===== config.mk =====
export PLATFORM = asap7
export DESIGN_NAME = fmul_norm_stage
export DESIGN_NICKNAME = d
export VERILOG_FILES = /design/src/rtl/fmul_pkg.sv /design/src/rtl/fmul_skid_buf.sv /design/src/rtl/fmul_norm_stage.sv
export SDC_FILE = /design/constraint.sdc
export NUM_CORES = 1
export LEC_CHECK = 0
export ABC_AREA = 1
export BUFFER_PORTS_ARGS = -buffer_cell BUFx2_ASAP7_75t_R
export CORE_UTILIZATION = 35
export CORNER = TC
export CTS_CLUSTER_SIZE = 25
export DETAILED_ROUTE_END_ITERATION = 10
export SLEW_MARGIN = 5
export SYNTH_ARGS = -nofsm -noshare
export SYNTH_HDL_FRONTEND = slang
export SYNTH_SLANG_ARGS = --single-unit

===== constraint.sdc =====
# times in ps, capacitances in fF
create_clock -name clk -period 380 [get_ports clk]
set_input_delay 38 -clock clk [delete_from_list [all_inputs] [get_ports clk]]
set_output_delay 38 -clock clk [all_outputs]
set_load 2 [all_outputs]

===== src/rtl/fmul_pkg.sv =====
// Shared types and constants for the FPU multiplier pipeline stages.
package fmul_pkg;

  localparam int BIAS   = 127;
  localparam int EXP_W  = 10;
  localparam int FRAC_W = 26;

  localparam logic [7:0] EXP_INF = 8'hFF;

  typedef struct packed {
    logic              sign;
    logic [EXP_W-1:0]  exp_sum;
    logic [FRAC_W-1:0] frac;
    logic              zero;
  } fmul_prod_t;

  typedef struct packed {
    logic        sign;
    logic [7:0]  exp;
    logic [22:0] mant;
  } fp32_t;

  typedef enum logic [1:0] {
    BUF_EMPTY,
    BUF_ONE,
    BUF_FULL
  } skid_state_t;

endpackage


===== src/rtl/fmul_skid_buf.sv =====
// Two-entry valid/ready skid buffer; in_ready depends only on registered state,
// so upstream never sees a combinational path from out_ready.
module fmul_skid_buf
  import fmul_pkg::*;
#(
  parameter int W = 32
) (
  input  logic         clk,
  input  logic         rstn,
  input  logic         in_valid,
  output logic         in_ready,
  input  logic [W-1:0] in_data,
  output logic         out_valid,
  input  logic         out_ready,
  output logic [W-1:0] out_data
);

  skid_state_t  state;
  logic [W-1:0] skid_data;
  logic         accept;
  logic         drain;

  assign accept = in_valid && in_ready;
  assign drain  = out_valid && out_ready;

  // The skid entry is only ever filled from ONE, and drained into main from FULL.
  always_ff @(posedge clk or negedge rstn) begin
    if (!rstn) begin
      state     <= BUF_EMPTY;
      out_data  <= '0;
      skid_data <= '0;
      out_valid <= 1'b0;
      in_ready  <= 1'b1;
    end else begin
      case (state)
        BUF_EMPTY: begin
          if (accept) begin
            out_data  <= in_data;
            out_valid <= 1'b1;
            state     <= BUF_ONE;
          end
        end
        BUF_ONE: begin
          if (accept && drain) begin
            out_data <= in_data;
          end else if (accept) begin
            skid_data <= in_data;
            in_ready  <= 1'b0;
            state     <= BUF_FULL;
          end else if (drain) begin
            out_valid <= 1'b0;
            state     <= BUF_EMPTY;
          end
        end
        BUF_FULL: begin
          if (drain) begin
            out_data <= skid_data;
            in_ready <= 1'b1;
            state    <= BUF_ONE;
          end
        end
        default: begin
          out_valid <= 1'b0;
          in_ready  <= 1'b1;
          state     <= BUF_EMPTY;
        end
      endcase
    end
  end

endmodule


===== src/rtl/fmul_norm_stage.sv =====
// Multiplier final stage: normalise, re-bias, saturate and pack to binary32.
// Define FMUL_EXC_FLAG_EN to add registered ovf/udf exception outputs.
module fmul_norm_stage #(
  parameter int BIAS   = fmul_pkg::BIAS,
  parameter int EXP_W  = fmul_pkg::EXP_W,
  parameter int FRAC_W = fmul_pkg::FRAC_W
) (
  input  logic              clk,
  input  logic              rstn,
  input  logic              in_valid,
  output logic              in_ready,
  input  logic              in_sign,
  input  logic [EXP_W-1:0]  in_exp_sum,
  input  logic [FRAC_W-1:0] in_frac,
  input  logic              in_zero,
  output logic              out_valid,
  input  logic              out_ready,
  output logic [31:0]       y
`ifdef FMUL_EXC_FLAG_EN
  ,
  output logic              ovf,
  output logic              udf
`endif
);

  import fmul_pkg::*;

`ifdef FMUL_EXC_FLAG_EN
  localparam int PW = 34;
`else
  localparam int PW = 32;
`endif

  localparam logic signed [EXP_W:0] BIAS_E   = (EXP_W+1)'(BIAS);
  localparam logic signed [EXP_W:0] EXP_TOP  = (EXP_W+1)'(255);
  localparam logic signed [EXP_W:0] EXP_ZERO = '0;

  logic signed [EXP_W:0] exp_adj;
  logic [22:0]           mant;
  fp32_t                 packed_y;
  logic                  is_ovf;
  logic                  is_udf;
  logic [PW-1:0]         pay_in;
  logic [PW-1:0]         pay_out;
  logic                  unused_frac_lsb;

  assign unused_frac_lsb = in_frac[0];

  // Exponent is widened by one signed bit so underflow and overflow never wrap.
  always_comb begin
    exp_adj  = $signed({1'b0, in_exp_sum}) - BIAS_E
             + $signed({{EXP_W{1'b0}}, in_frac[FRAC_W-1]});
    mant     = in_frac[FRAC_W-1] ? in_frac[FRAC_W-2 -: 23] : in_frac[FRAC_W-3 -: 23];
    is_ovf   = 1'b0;
    is_udf   = 1'b0;
    packed_y = '{sign: in_sign, exp: 8'h00, mant: 23'h0};
    if (!in_zero) begin
      if (exp_adj <= EXP_ZERO) begin
        is_udf = 1'b1;
      end else if (exp_adj >= EXP_TOP) begin
        is_ovf       = 1'b1;
        packed_y.exp = EXP_INF;
      end else begin
        packed_y.exp  = exp_adj[7:0];
        packed_y.mant = mant;
      end
    end
  end

`ifdef FMUL_EXC_FLAG_EN
  assign pay_in = {is_ovf, is_udf, packed_y};
  assign ovf    = pay_out[33];
  assign udf    = pay_out[32];
`else
  assign pay_in = packed_y;
  logic unused_flags;
  assign unused_flags = is_ovf | is_udf;
`endif

  assign y = pay_out[31:0];

  fmul_skid_buf #(
    .W (PW)
  ) u_skid (
    .clk       (clk),
    .rstn      (rstn),
    .in_valid  (in_valid),
    .in_ready  (in_ready),
    .in_data   (pay_in),
    .out_valid (out_valid),
    .out_ready (out_ready),
    .out_data  (pay_out)
  );

endmodule

===== asap7_excerpts/config.mk =====
# From asap7/config.mk (excerpt)
# The design's config.mk overrides what is set with ?=.
export DONT_USE_CELLS          = *x1p*_ASAP7* *xp*_ASAP7*
export DONT_USE_CELLS          += SDF* ICG*
export PLACE_DENSITY ?= 0.60
export MIN_ROUTING_LAYER       ?= M2
export MIN_CLK_ROUTING_LAYER   ?= M4
export MAX_ROUTING_LAYER       ?= M7

===== asap7_excerpts/tech.lef =====
# From asap7/lef/asap7_tech_1x_201209.lef (excerpt)
LAYER M1
  TYPE ROUTING ;
  DIRECTION VERTICAL ;
  PITCH 0.036 ;
  WIDTH 0.018 ;
END M1
LAYER M2
  TYPE ROUTING ;
  DIRECTION HORIZONTAL ;
  WIDTH 0.018 ;
  PITCH 0.045 0.036 ;
END M2
LAYER M3
  TYPE ROUTING ;
  DIRECTION VERTICAL ;
  PITCH 0.036 ;
  WIDTH 0.018 ;
END M3
LAYER M4
  TYPE ROUTING ;
  DIRECTION HORIZONTAL ;
  PITCH 0.048 ;
  WIDTH 0.024 ;
END M4
LAYER M5
  TYPE ROUTING ;
  DIRECTION VERTICAL ;
  PITCH 0.048 ;
  WIDTH 0.024 ;
END M5
LAYER M6
  TYPE ROUTING ;
  DIRECTION HORIZONTAL ;
  PITCH 0.064 ;
  WIDTH 0.032 ;
END M6
LAYER M7
  TYPE ROUTING ;
  DIRECTION VERTICAL ;
  PITCH 0.064 ;
  WIDTH 0.032 ;
  TYPE ROUTING ;
  DIRECTION VERTICAL ;
END M7
# From asap7/lef/asap7sc7p5t_28_R_1x_220121a.lef (excerpt)
SITE asap7sc7p5t
  CLASS CORE ;
  SIZE 0.054 BY 0.270 ;
END asap7sc7p5t

===== asap7_excerpts/setRC.tcl =====
# From asap7/setRC.tcl (excerpt)
# Resistance in kohm and capacitance in fF, per um of wire. Final timing uses extracted values instead.
set_layer_rc -layer M2 -resistance 4.62311E-02 -capacitance 1.84542E-01
set_layer_rc -layer M3 -resistance 3.63251E-02 -capacitance 1.53955E-01
set_layer_rc -layer M4 -resistance 2.03083E-02 -capacitance 1.89434E-01
set_layer_rc -layer M5 -resistance 1.93005E-02 -capacitance 1.71593E-01
set_layer_rc -layer M6 -resistance 1.18619E-02 -capacitance 1.76146E-01
set_layer_rc -layer M7 -resistance 1.25311E-02 -capacitance 1.47030E-01
set_wire_rc -signal -resistance 3.23151E-02 -capacitance 1.73323E-01
set_wire_rc -clock -resistance 5.13971E-02 -capacitance 1.44549E-01

===== asap7_excerpts/cells.lib =====
/* An excerpt, not the whole library; the values are those that the flow read. It holds, for a
   selection of cell families, the type with the most total area after synthesis of the first run.
   Some cells of the worst setup path after synthesis of the first run are included. Delay tables
   are given for some arcs of that path, cut to the rows and columns near its slews and loads. Where
   several tables fit an arc's edges, the slowest sets its delay; tables that set no delay on this
   path are left out. The other tables are samples, cut to their first index points. Units and
   nominal conditions, the same in each file, are given once. Everything else is left out. */
/* asap7/lib/NLDM/asap7sc7p5t_AO_RVT_TT_nldm_211120.lib.gz */
library (asap7sc7p5t_AO_RVT_TT_nldm_211120) {
  delay_model : table_lookup;
  capacitive_load_unit (1,ff);
  leakage_power_unit : "1pW";
  time_unit : "1ps";
  voltage_unit : "1V";
  nom_temperature : 25;
  nom_voltage : 0.7;
  operating_conditions (PVT_0P7V_25C) {
    process : 1;
    temperature : 25;
    voltage : 0.7;
  }
  lu_table_template (delay_template_7x7_x1) {
    variable_1 : input_net_transition;
    variable_2 : total_output_net_capacitance;
  }
  power_lut_template (power_template_7x7_x1) {
    variable_1 : input_transition_time;
    variable_2 : total_output_net_capacitance;
  }
  cell (AOI21x1_ASAP7_75t_R) {
    area : 0.11664;
    leakage_power () {
      value : 126.959;
    }
    pin (Y) {
      direction : output;
      function : "(!A1 * !B) + (!A2 * !B)";
      timing () {
        related_pin : "A2";
        timing_sense : negative_unate;
        timing_type : combinational;
        cell_rise (delay_template_7x7_x1) {
          index_1 ("5, 10, 20");
          index_2 ("0.36, 0.72, 1.44, 2.88");
          values ( \
            "8.81627, 10.2534, 13.0825, 18.6841", \
            "10.205, 11.6247, 14.4887, 20.0967", \
            "12.4691, 14.1163, 17.1697, 22.8172" \
          );
        }
      }
      internal_power () {
        related_pin : "B";
        when : "(!A1 * !A2)";
        rise_power (power_template_7x7_x1) {
          index_1 ("5, 10, 20");
          index_2 ("0.36, 0.72");
          values ( \
            "0.253657, 0.257604", \
            "0.247912, 0.252821", \
            "0.24765, 0.247589" \
          );
        }
      }
    }
    pin (A1) {
      direction : input;
      capacitance : 1.11252;
    }
    pin (A2) {
      direction : input;
      capacitance : 0.963289;
    }
    pin (B) {
      direction : input;
      capacitance : 1.13437;
    }
  }
}
/* asap7/lib/NLDM/asap7sc7p5t_INVBUF_RVT_TT_nldm_220122.lib.gz */
library (asap7sc7p5t_INVBUF_RVT_TT_nldm_211120) {
  lu_table_template (delay_template_7x7_x1) {
    variable_1 : input_net_transition;
    variable_2 : total_output_net_capacitance;
  }
  cell (BUFx6f_ASAP7_75t_R) {
    area : 0.1458;
    pin (Y) {
      direction : output;
      function : "A";
      timing () {
        related_pin : "A";
        timing_sense : positive_unate;
        timing_type : combinational;
        cell_fall (delay_template_7x7_x1) {
          index_1 ("5, 10, 20, 40");
          index_2 ("5.76, 11.52");
          values ( \
            "18.1043, 21.8641", \
            "19.9362, 23.7036", \
            "23.4789, 27.2467", \
            "29.6023, 33.501" \
          );
        }
      }
    }
    pin (A) {
      direction : input;
      capacitance : 1.20287;
    }
  }
}
/* asap7/lib/NLDM/asap7sc7p5t_OA_RVT_TT_nldm_211120.lib.gz */
library (asap7sc7p5t_OA_RVT_TT_nldm_211120) {
  lu_table_template (delay_template_7x7_x1) {
    variable_1 : input_net_transition;
    variable_2 : total_output_net_capacitance;
  }
  cell (OAI21x1_ASAP7_75t_R) {
    area : 0.11664;
    leakage_power () {
      value : 140.085;
    }
    pin (Y) {
      direction : output;
      function : "(!A1 * !A2) + (!B)";
      timing () {
        related_pin : "B";
        timing_sense : negative_unate;
        timing_type : combinational;
        when : "(!A1 * A2)";
        cell_fall (delay_template_7x7_x1) {
          index_1 ("20, 40");
          index_2 ("2.88, 5.76");
          values ( \
            "19.373, 27.5656", \
            "25.0625, 34.3845" \
          );
        }
      }
    }
    pin (A1) {
      direction : input;
      capacitance : 1.1124;
    }
    pin (A2) {
      direction : input;
      capacitance : 0.952497;
    }
    pin (B) {
      direction : input;
      capacitance : 1.25069;
    }
  }
}
/* asap7/lib/NLDM/asap7sc7p5t_SEQ_RVT_TT_nldm_220123.lib */
library (asap7sc7p5t_SEQ_RVT_TT_nldm_220123) {
  power_lut_template (passive_power_template_7x1) {
    variable_1 : input_transition_time;
  }
  cell (DFFASRHQNx1_ASAP7_75t_R) {
    area : 0.37908;
    leakage_power () {
      value : 288.555;
    }
    pin (QN) {
      direction : output;
      function : "IQN";
    }
    pin (CLK) {
      direction : input;
      capacitance : 0.462899;
      internal_power () {
        when : "(!D * !RESETN * !SETN * !QN)";
        rise_power (passive_power_template_7x1) {
          index_1 ("5, 10, 20");
          values ( \
            "0.267014, 0.264108, 0.259228" \
          );
        }
      }
    }
    pin (D) {
      direction : input;
      capacitance : 0.561679;
    }
    pin (RESETN) {
      direction : input;
      capacitance : 0.73979;
    }
    pin (SETN) {
      direction : input;
      capacitance : 1.07945;
    }
    ff (IQN,IQNN) {
      clear : "!SETN";
      clocked_on : "CLK";
      next_state : "!D";
      preset : "!RESETN";
    }
  }
}
/* asap7/lib/NLDM/asap7sc7p5t_SIMPLE_RVT_TT_nldm_211120.lib.gz */
library (asap7sc7p5t_SIMPLE_RVT_TT_nldm_211120) {
  lu_table_template (delay_template_7x7_x1) {
    variable_1 : input_net_transition;
    variable_2 : total_output_net_capacitance;
  }
  cell (AND2x2_ASAP7_75t_R) {
    area : 0.08748;
    leakage_power () {
      value : 149.786;
    }
    pin (Y) {
      direction : output;
      function : "(A * B)";
    }
    pin (A) {
      direction : input;
      capacitance : 0.483326;
    }
    pin (B) {
      direction : input;
      capacitance : 0.526322;
    }
  }
  cell (NAND2x1_ASAP7_75t_R) {
    area : 0.08748;
    leakage_power () {
      value : 91.2355;
    }
    pin (Y) {
      direction : output;
      function : "(!A) + (!B)";
      timing () {
        related_pin : "B";
        timing_sense : negative_unate;
        timing_type : combinational;
        cell_fall (delay_template_7x7_x1) {
          index_1 ("20, 40, 80");
          index_2 ("0.72, 1.44");
          values ( \
            "10.2158, 13.1088", \
            "12.9037, 16.8992", \
            "15.9811, 21.3879" \
          );
        }
      }
    }
    pin (A) {
      direction : input;
      capacitance : 0.990183;
    }
    pin (B) {
      direction : input;
      capacitance : 0.990331;
    }
  }
  cell (NAND2x2_ASAP7_75t_R) {
    area : 0.1458;
    pin (Y) {
      direction : output;
      function : "(!A) + (!B)";
      timing () {
        related_pin : "B";
        timing_sense : negative_unate;
        timing_type : combinational;
        cell_rise (delay_template_7x7_x1) {
          index_1 ("20, 40");
          index_2 ("2.88, 5.76");
          values ( \
            "16.9193, 22.8014", \
            "22.6464, 30.0821" \
          );
        }
      }
    }
    pin (A) {
      direction : input;
      capacitance : 1.92205;
    }
    pin (B) {
      direction : input;
      capacitance : 2.03952;
    }
  }
  cell (NOR2x2_ASAP7_75t_R) {
    area : 0.1458;
    pin (Y) {
      direction : output;
      function : "(!A * !B)";
      timing () {
        related_pin : "A";
        timing_sense : negative_unate;
        timing_type : combinational;
        cell_rise (delay_template_7x7_x1) {
          index_1 ("10, 20, 40");
          index_2 ("5.76, 11.52, 23.04");
          values ( \
            "19.5567, 30.8409, 53.3391", \
            "22.3175, 33.6461, 56.1678", \
            "27.1956, 38.9716, 61.5099" \
          );
        }
      }
      timing () {
        related_pin : "B";
        timing_sense : negative_unate;
        timing_type : combinational;
        cell_fall (delay_template_7x7_x1) {
          index_1 ("10, 20, 40");
          index_2 ("2.88, 5.76");
          values ( \
            "11.6296, 16.5004", \
            "14.945, 20.0166", \
            "19.7415, 26.3428" \
          );
        }
      }
    }
    pin (A) {
      direction : input;
      capacitance : 1.93079;
    }
    pin (B) {
      direction : input;
      capacitance : 2.05083;
    }
  }
}

# After elaboration in Yosys (flattened, before gate mapping)
# Index checks and enable logic that the tools add are counted.
# Widths: inputs -> output; s select.
word_totals:
  inputBits: 42
  ff_bits: 68
  output_inout_bits: 34
  word_cells: 56
op_classes:
  order_cmp: 2
  reduce_logical: 10
  n_bitwise: 3
  n_mux: 24
  n_addsub: 2
  n_eq_ne: 10
op_table:
  columns: ["op", "count"]
  rows:
  - ["$mux 32", 3]
  - ["$pmux 32 s3", 1]
  - ["$mux 31", 2]
  - ["$mux 23", 2]
  - ["$reduce_and 4->1", 3]
  - ["$add 11x2->11", 1]
  - ["$ge 11x9->1 const B", 1]
  - ["$le 11x1->1 const B", 1]
  - ["$sub 10x7->11 const B", 1]
  - ["$mux 2", 5]
  - ["$ne 2x1->1 const B", 5]
  - ["$mux 8", 1]
  - ["$mux 1", 7]
  - ["$pmux 1 s3", 2]
  - ["$pmux 2 s3", 1]
  - ["$reduce_and 5->1", 1]
  - ["$ne 2x2->1 const B", 2]
  - ["$logic_and 1x1->1", 3]
  - ["$ne 3x1->1 const B", 1]
  - ["$not 1->1", 3]
  - ["$reduce_and 3->1", 1]
  - ["$reduce_bool 3->1", 1]
  - ["$eq 2x1->1 const B", 1]
  - ["$eq 2x2->1 const B", 1]
  - ["$logic_not 2->1", 1]

# Longest topological paths before layout
# Gate-level depths: netlist of the first run.
depth:
  depth_word: 8
  ltp_mapped: 12
  ltp_nobuf: 11

# Cells and area by module
# Synthesis of the first run repeated with hierarchy kept, for this count alone.
unflattened:
  cells_unflattened: 506
  hier_area_um2: 72.929
by_module_without_submodules:
  columns: ["module", "seq_area_each_um2", "n_inst", "area_each_um2", "cells_per_inst"]
  rows:
  - ["fmul_skid_buf", 25.777, 1, 57.270, 351]
  - ["fmul_norm_stage", 0.000, 1, 15.659, 155]

# Worst setup path before layout of the first run
# Ideal clock, no wire load.
synth_timing:
  path_kind: "input port to flip-flop"
  from: "input in_frac[25]"
  to: "register u_skid.skid_data[10]"
  t_arrival_ps: 255.9
  slack_ps: 98.7
  cell_stages: 11
  required_ps: 354.5
  n_path_buf: 2
  setup_ps: 25.5
  cell_sequence: "BUFx6f NOR2x2 NOR2x2 NAND2x2 OAI21x1 AOI21x1 OAI21x1 BUFx6f AOI21x1 NAND2x1 AOI21x1"
synth_between:
  elab_chain_cells: 5
  elab_cells_between_ends: 7
  classes_between: "add/sub (1); order compare (2); mux (4)"
synth_lines:
  columns: ["item", "line_no", "source"]
  rows:
  - ["start: declaration", "fmul_norm_stage.sv:14", "input logic [FRAC_W-1:0] in_frac,"]
  - ["$add 11x2->11", "fmul_norm_stage.sv:52", "+ $signed({{EXP_W{1'b0}}, in_frac[FRAC_W-1]});"]
  - ["$ge 11x9->1", "fmul_norm_stage.sv:60", "end else if (exp_adj >= EXP_TOP) begin"]
  - ["$mux 23", "fmul_norm_stage.sv:60", null]
  - ["$mux 31 *", "fmul_norm_stage.sv:58", "if (exp_adj <= EXP_ZERO) begin"]
  - ["$mux 31 *", "fmul_norm_stage.sv:57", "if (!in_zero) begin"]
  - ["end signal: assignment", "fmul_skid_buf.sv:47", "skid_data <= in_data;"]
  - ["end: declaration", "fmul_skid_buf.sv:19", "logic [W-1:0] skid_data;"]
# Every way passes the cells marked *; elsewhere a longest branch is shown, timed or not.
# A chain may end at the register's enable or synchronous reset.

# Worst setup path after layout of the first run
layout_timing:
  from: "register u_skid.out_valid"
  to: "register u_skid.skid_data[29]"
layout_between:
  elab_chain_cells: 4
layout_lines:
  columns: ["item", "line_no", "source"]
  rows:
  - ["start: declaration", "fmul_skid_buf.sv:13", "output logic out_valid,"]
  - ["start signal: assignment", "fmul_skid_buf.sv:32", "out_valid <= 1'b0;"]
  - ["start signal: assignment", "fmul_skid_buf.sv:39", "out_valid <= 1'b1;"]
  - ["start signal: assignment", "fmul_skid_buf.sv:51", "out_valid <= 1'b0;"]
  - ["$logic_and 1x1->1", "fmul_skid_buf.sv:24", "assign drain = out_valid && out_ready;"]
  - ["$logic_and 1x1->1", "fmul_skid_buf.sv:44", "if (accept && drain) begin"]
  - ["$not 1->1 (no source line)", null, null]
  - ["$reduce_and 3->1 (no source line)", null, null]
# Every way passes these cells.

# Cells and area after synthesis of the first run, for the excerpt's cell types
synth_cells_by_type:
  columns: ["cell", "count", "total_area_um2"]
  rows:
  - ["DFFASRHQNx1", 68, 25.777]
  - ["AOI21x1", 91, 10.614]
  - ["NAND2x1", 74, 6.474]
  - ["AND2x2", 58, 5.074]
  - ["OAI21x1", 40, 4.666]
  - ["BUFx6f", 8, 1.166]
  - ["NOR2x2", 3, 0.437]
  - ["NAND2x2", 2, 0.292]
  - ["other types (17)", 193, 14.361]
  - ["all cells", 537, 68.861]

# Cell delays on the worst setup path before layout of the first run
# Ideal clock, no wire load.
synth_launch:
  path_kind: "input port to flip-flop"
  port_arrival_ps: 38.0
synth_path_arcs:
  columns: ["cell", "pins", "edges", "input_transition_ps", "load_cap_fF", "cell_delay_ps"]
  rows:
  - ["BUFx6f", "A->Y", "fall->fall", 0.0, 5.98, 16.4]
  - ["NOR2x2", "A->Y", "fall->rise", 11.5, 5.84, 20.1]
  - ["NOR2x2", "B->Y", "rise->fall", 29.8, 5.02, 21.6]
  - ["NAND2x2", "B->Y", "fall->rise", 27.1, 4.97, 23.6]
  - ["OAI21x1", "A2->Y", "rise->fall", 29.6, 0.96, 13.4]
  - ["AOI21x1", "A2->Y", "fall->rise", 15.8, 2.35, 19.6]
  - ["OAI21x1", "B->Y", "rise->fall", 27.9, 5.29, 28.9]
  - ["BUFx6f", "A->Y", "fall->fall", 39.9, 9.62, 32.2]
  - ["AOI21x1", "A2->Y", "fall->rise", 16.5, 1.95, 18.2]
  - ["NAND2x1", "B->Y", "rise->fall", 24.8, 0.96, 11.9]
  - ["AOI21x1", "A2->Y", "fall->rise", 13.6, 0.56, 11.9]
synth_capture:
  t_arrival_ps: 255.9
  required_ps: 354.5
  slack_ps: 98.7

==> impl_metrics.tcl, run 1 <==
set metrics [dict create \
    min_period_ps 308.1 \
    maxSlewHeadroom_pct 55.20 \
    cts-root-buf "BUFx4" \
    grt.overflow.total 0 \
    use_m3_pct 13.76 \
    ff2ff_setup_slack_ps 72 \
    area_growth_pct 15.63 \
    worstPathCellList "INVx1 -> AND2x2 -> NOR2x1 -> AND2x2 -> INVx1 -> BUFx6f -> AO21x1 -> AND2x2" \
    gp_congestion 0.5475 \
    critical_path.max_stage_delay_ps 57 \
    fin_hold_ws_ps 12.98 \
    cp_num_cells 8 \
    reg2reg_depth 8 \
    die_x_um 16.03 \
    io_pins 76 \
    clkSinkCount 68 \
    grt_max_degree 66 \
    fmax_ghz 3.245 \
    synthCells 537 \
    p_total_mw 0.9975 \
    wl_m4_um 94 \
    drive_above_1_share_pct 26.15 \
    dp_cells 756 \
    final_core_util_pct 41.34 \
    first_iter_violations 77 \
    dpl_cell_area_um2 77.54 \
    synth_area_um2 68.86 \
    hold_start "in_sign" \
    cap_violations 0 \
    tritoncts "done" \
    num_vias 4822 \
    irDropWorstVdd_mv 3.043 \
    grt_pass1_vias 4837 \
    rsz0062_at_grt "false" \
    wl_m3_um 673 \
    grt_pass1_wl_um 2280 \
    min_delay_path_depth 3 \
    worst-path-buf-inv 3 \
    crit_required_ps 424 \
    cp-start-kind "register" \
    final_nets 710 \
    syn_area_per_cell_um2 0.1282 \
    hold_violations 0 \
    first_pass_iters 3 \
    synth_top_area_share_pct 37.43 \
    worstSetupEndpointType "register" \
    worst_slack_ps 71.85 \
    status "finished clean" \
    path_common_cell "AND2x2" \
    nFillCells 1022 \
    r2r_end "u_skid.skid_data[29]" \
    static-leakage-power_nw 55.29 \
    ys_ff_latch 68 \
    gr-usage-m4_pct 1.694 \
    m2_usage_pct 14.72 \
    io_buffer_count 74 \
    wirelength_um 1359 \
    postLayoutCellArea_um2 79.62 \
    route.detailed.drc 0 \
    final_cells 775 \
    yosys_warnings 1 \
    die_area_um2 256.8 \
    worstMarginPinSlew_ps 143.4 \
    post_cts.repair.setup_buffers 0 \
    synth_area_leaders "DFFASRHQNx1 (37%), AOI21x1 (15%), NAND2x1 (9.4%)" \
    grt_usage_pct 6.725 \
    dp_hpwl_um 945.8 \
    r2r-start "u_skid.out_valid" \
    htree_levels 3 \
    final.setup.tns_ps 0 \
    cts.path.max_buffers 2 \
    initial_core_util_pct 35.76 \
    yosys.cell_types.count 25 \
    die_h_um 16.03 \
    ant_nets 0 \
    cpLargestDelayFamily "buffers and inverters" \
    crit_fanout 20 \
    hp-class "in -> reg" \
    wl_m2_um 536 \
    n_antenna_cell 0 \
    pre_cts_slack_ps 60.34 \
    vias_per_cell 6.222 \
    fp-row-count 51 \
    finalCritPeriodShare_pct 81.09 \
    setup_violations 0 \
    worstSetupPathType "reg -> reg" \
    clk_pin_slew_worst_paths_ps 22 \
    hold_path_end "u_skid.skid_data[31]" \
    coreArea_um2 192.6 \
    clock_latency_ps 62 \
    cpMaxStageDelayCell "DFFASRHQNx1" \
    arrival_ps 353 \
    synth_top_area_cell "DFFASRHQNx1" \
    finClkSkew_ps 3.928 \
    numCtsBuffers 9 \
    slew_viol_final 0 \
    powerDensity_nw_per_um2 12530 \
    busiest_layer "M2" \
    wire_per_inst_um 1.754 \
    ys_seq_area_share_pct 37.43 \
]
[metal layers]
| layer | share of wire (%) | up-vias |
|---|---|---|
| M6 | 0 | 0 |
| M4 | 6.9 | 51 |
| M7 | 0 | - |
| M2 | 39 | 2679 |
| M1 | - | 1900 |
| M3 | 50 | 192 |
| M5 | 4.0 | 0 |
[worst register-to-register path, delay by kind of cell, from the launching register on]
kind            cells  stage delay [ps]
buf+inv             3              118
simple gates        4               92
flops               1               57
compound gates      1               23
[how the worst max path moves through the flow]
| stage | start | to | slack (ps) |
|---|---|---|---|
| detailed placement | in_frac[25] | u_skid.out_data[10] | 60 |
| floorplan | in_frac[25] | u_skid.skid_data[10] | 99 |
| global placement | in_frac[25] | u_skid.out_data[21] | 62 |
| finish | u_skid.out_valid | u_skid.skid_data[29] | 72 |
| CTS | u_skid.out_valid | u_skid.skid_data[29] | 74 |
| global route | u_skid.out_valid | u_skid.skid_data[29] | 58 |
[cells by family after synthesis]
| kind of cell | after synthesis | share of synthesized area [%] |
|---|---|---|
| other | 1 | 0.06352 |
| and+or+nand+nor | 150 | 19.61 |
| AOI/OAI and AO/OA | 201 | 31.17 |
| xor gates and xnor gates | 4 | 0.9316 |
| buffers and inverters | 113 | 10.80 |
| DFF | 68 | 37.43 |
[area by class of cell]
type	instances	area (um^2)	share of cell area (%)
Tie cell	68	2.974	3.736
Tap cell	102	2.974	3.736
Inverter	78	3.441	4.322
Sequential cell	68	25.78	32.37
Timing Repair Buffer	88	6.984	8.771
Clock buffer	16	1.866	2.344
Multi-Input combinational cell	355	35.60	44.72
[sequential cells by signal (all words and copies together), names as in the netlist]
name,flops
u_skid.skid_data,32
u_skid.in_ready,1
u_skid.state,2
u_skid.out_valid,1
u_skid.out_data,32
[power by group]
part | total, mW | leakage [nW] | switching (mW) | internal, mW
registers | 0.376 | 11.4 | 0.0419 | 0.334
logic | 0.461 | 41.6 | 0.256 | 0.206
clock network | 0.161 | 2.30 | 0.0732 | 0.0873
total | 0.998 | 55.3 | 0.371 | 0.627
[Yosys cell counts]
| master | count |
|---|---|
| AOI21x1 | 91 |
| INVx1 | 77 |
| NAND2x1 | 74 |
| DFFASRHQNx1 | 68 |
| AO21x1 | 67 |
| AND2x2 | 58 |
| OAI21x1 | 40 |
| BUFx2 | 18 |
| NOR2x1 | 10 |
| BUFx6f | 8 |
| XOR2x2 | 4 |
| BUFx3 | 3 |
| NOR2x2 | 3 |
| BUFx10 | 2 |
| BUFx12f | 2 |
| NAND2x2 | 2 |
| OA21x2 | 2 |
| AND3x1 | 1 |
| AND4x1 | 1 |
| BUFx12 | 1 |
| BUFx4 | 1 |
| INVx2 | 1 |
| NOR3x1 | 1 |
| OA211x2 | 1 |
| TIEHIx1 | 1 |
[cell usage in the layout (no fill, tap or decap), drive strengths merged]
cell and count:
AND4 1, AO21 67, NAND2 76, NOR2 13
DFFASRHQN 68, OAI21 40, NOR3 1, BUF 104
TIEHI 68, XOR2 4, INV 78, AND3 1
OA211 1, AOI21 91, OA21 2, AND2 58
[repair_timing]
item                                   CTS  global route
gates resized for setup                  0             0
hold buffers                             2             1
endpoints found under the hold margin   10             1
Power figures use the tool's default switching activity.
==> run 2: changes to the inputs <==
Settings changed: ABC_AREA 1 to 0.
Clock period 380 ps to 270 ps, I/O delays scaled along.
==> impl_metrics.tcl, run 2 <==
set metrics [dict create \
    status "finished clean" \
    maxSlewHeadroom_pct 51.35 \
    critical_path.max_stage_delay_ps 74 \
    crit_required_ps 314 \
    die_h_um 15.12 \
    io_pins 76 \
    grt.overflow.total 0 \
    multiInputGateArea_um2 27.96 \
    grt_pass1_vias 4606 \
    route.detailed.drc 0 \
    dpl_cell_area_um2 72.03 \
    postLayoutCellArea_um2 76.33 \
    die_area_um2 228.7 \
    setup_violations 0 \
    slew_viol_final 0 \
    cpMaxStageDelayCell "DFFASRHQNx1" \
    nFillCells 902 \
    grt_max_degree 47 \
    final_cells 707 \
    cts.path.max_buffers 2 \
    coreArea_um2 169.4 \
    cpLargestDelayFamily "simple AND/OR/NAND/NOR gates" \
    synthCells 420 \
    worst-path-buf-inv 1 \
    initial_core_util_pct 35.59 \
    final_cell_mix "BUFx2 (106), INVx1 (74), DFFASRHQNx1 (68), TIEHIx1 (68), NAND2x1 (30)" \
    grt_usage_pct 7.404 \
    wirelength_um 1362 \
    finalCritPeriodShare_pct 99.63 \
    fmax_ghz 3.717 \
    hp-class "in -> reg" \
    p_sw_share_pct 34.50 \
    pre_cts_slack_ps -16.27 \
    synth_commonest_cells "INVx1 (75), DFFASRHQNx1 (68), BUFx2 (31)" \
    final_common_cell "BUFx2" \
    p_switching_mw 0.3834 \
    htree_levels 3 \
    io_buffer_count 74 \
    cp-start-kind "register" \
    async_flop_share_pct 100.0 \
    grt_pass1_wl_um 2192 \
    synth_area_um2 60.27 \
    numCtsBuffers 9 \
    ff_latch_area_um2 25.78 \
    num_vias 4791 \
    cap_violations 0 \
    wire_per_inst_um 1.926 \
    yosys_warnings 1 \
    ant_nets 0 \
    hold_violations 0 \
    die_x_um 15.12 \
    dp_cells 658 \
    arrival_ps 313 \
    synth_area_leaders "DFFASRHQNx1 (43%), OA22x2 (6.3%), OAI22x1 (6.3%)" \
    crit_fanout 23 \
    yosys.cell_types.count 32 \
    power_frac_seq_pct 48.5 \
    clk_pin_slew_worst_paths_ps 26 \
    dp_hpwl_um 962.1 \
    irDropWorstVdd_mv 3.368 \
    first_iter_violations 80 \
    synth_top_area_share_pct 42.77 \
    tritoncts "done" \
    final_nets 648 \
    clkSinkCount 68 \
    syn_area_per_cell_um2 0.1435 \
    area_growth_pct 26.63 \
    gp_congestion 0.5423 \
    yosysMostFrequentCell "INVx1" \
    worst_slack_ps 0.9915 \
    reg_top3 "u_skid.out_data x32, u_skid.skid_data x32, u_skid.state x2" \
    worstMarginPinSlew_ps 155.7 \
    ys_ff_latch 68 \
    worstSetupEndpointType "register" \
    worstPathCellList "OR3x1 -> OR3x2 -> OR4x1 -> BUFx10 -> OAI22x1" \
    p_total_mw 1.112 \
    ys_seq_area_share_pct 42.77 \
    n_antenna_cell 0 \
    worstSetupPathType "reg -> reg" \
    fp-row-count 48 \
    p_int_mw 0.7281 \
    cts-root-buf "BUFx4" \
    synth_top_area_cell "DFFASRHQNx1" \
    finClkSkew_ps 4.155 \
    powerDensity_nw_per_um2 14560 \
    vias_per_cell 6.777 \
    min_period_ps 269.0 \
    drive_above_1_share_pct 40.26 \
    static-leakage-power_nw 56.62 \
    p_clk_share_pct 18.5 \
    synth_flop_cell "DFFASRHQNx1" \
    first_pass_iters 4 \
    combPwrFrac_pct 33.0 \
    clock_latency_ps 63 \
]
==> run 2: kinds of logic after synthesis <==
kind of cell              Yosys count  share of synthesized area, %
buffers and inverters             112                         10.93
other                               1                       0.07257
DFF                                68                         42.77
AOI/OAI and AO/OA                 144                         30.62
and+or+nand+nor                    91                         14.54
xor gates and xnor gates            4                         1.064
==> run 2: what timing repair did <==
action / CTS / global route
endpoints found under the setup margin: 0 / 26
hold endpoints to repair: 57 / 2
setup buffers: 0 / 1
hold buffers: 30 / 2
resized for setup: 0 / 3
==> run 2: layer usage <==
| layer | wire (um) | track usage, % | vias to the layer above | part of all wire (%) |
|---|---|---|---|---|
| M1 | - | - | 1799 | - |
| M5 | 52 | 2.344 | 0 | 3.8 |
| M3 | 674 | 15.33 | 325 | 49 |
| M7 | 0 | 0 | - | 0 |
| M2 | 510 | 16.35 | 2599 | 37 |
| M4 | 124 | 1.940 | 68 | 9.1 |
| M6 | 0 | 0 | 0 | 0 |
==> run 2: power groups by stage <==
stage	Sequential, mW	Combinational [mW]	Clock, mW
3_3_place_gp	0.548	0.357	0
5_1_grt	0.546	0.389	0.219
2_1_floorplan	0.535	0.237	0
3_5_place_dp	0.549	0.361	0
6_report	0.539	0.367	0.206
4_1_cts	0.539	0.371	0.209
==> run 2: area by class of cell <==
type / instances / share of cell area, %
Clock inverter: 6 / 0.7641
Timing Repair Buffer: 145 / 15.51
Clock buffer: 10 / 1.433
Tap cell: 96 / 3.668
Sequential cell: 68 / 33.77
Inverter: 75 / 4.317
Multi-Input combinational cell: 239 / 36.64
Tie cell: 68 / 3.897
==> run 2: per-stage QoR <==
stage | TNS [ps] | util, % | hold slack (ps)
after global placement | -533.7 | 42.53 | 28.72
after detailed placement | -581.9 | 42.53 | 29.14
final | 0 | 45.07 | 0.4623
after CTS | 0 | 44.81 | 0.01825
after global routing | -0.6006 | 45.07 | 0.2608
after floorplan | -1391 | - | 0.3324
==> run 2: worst reg2reg max path: stages (launching register included) <==
cell and delay [ps]:
DFFASRHQNx1 74, OR3x1 39, OR3x2 38, OR4x1 40, BUFx10 33, OAI22x1 27
==> run 2: path summary, 6_finish.rpt <==
path | startpoint | end | slack, ps | depth (start not counted)
max reg2reg | u_skid.in_ready | u_skid.skid_data[19] | 1 | 5
min in group asynchronous | rstn | u_skid.out_valid | 9 | 4
min | in_frac[18] | u_skid.skid_data[16] | 0.5 | 4
min reg2reg | u_skid.skid_data[10] | u_skid.skid_data[10] | 56 | 1
max in group asynchronous | rstn | u_skid.in_ready | 217 | 4
max | u_skid.in_ready | u_skid.skid_data[19] | 1 | 5
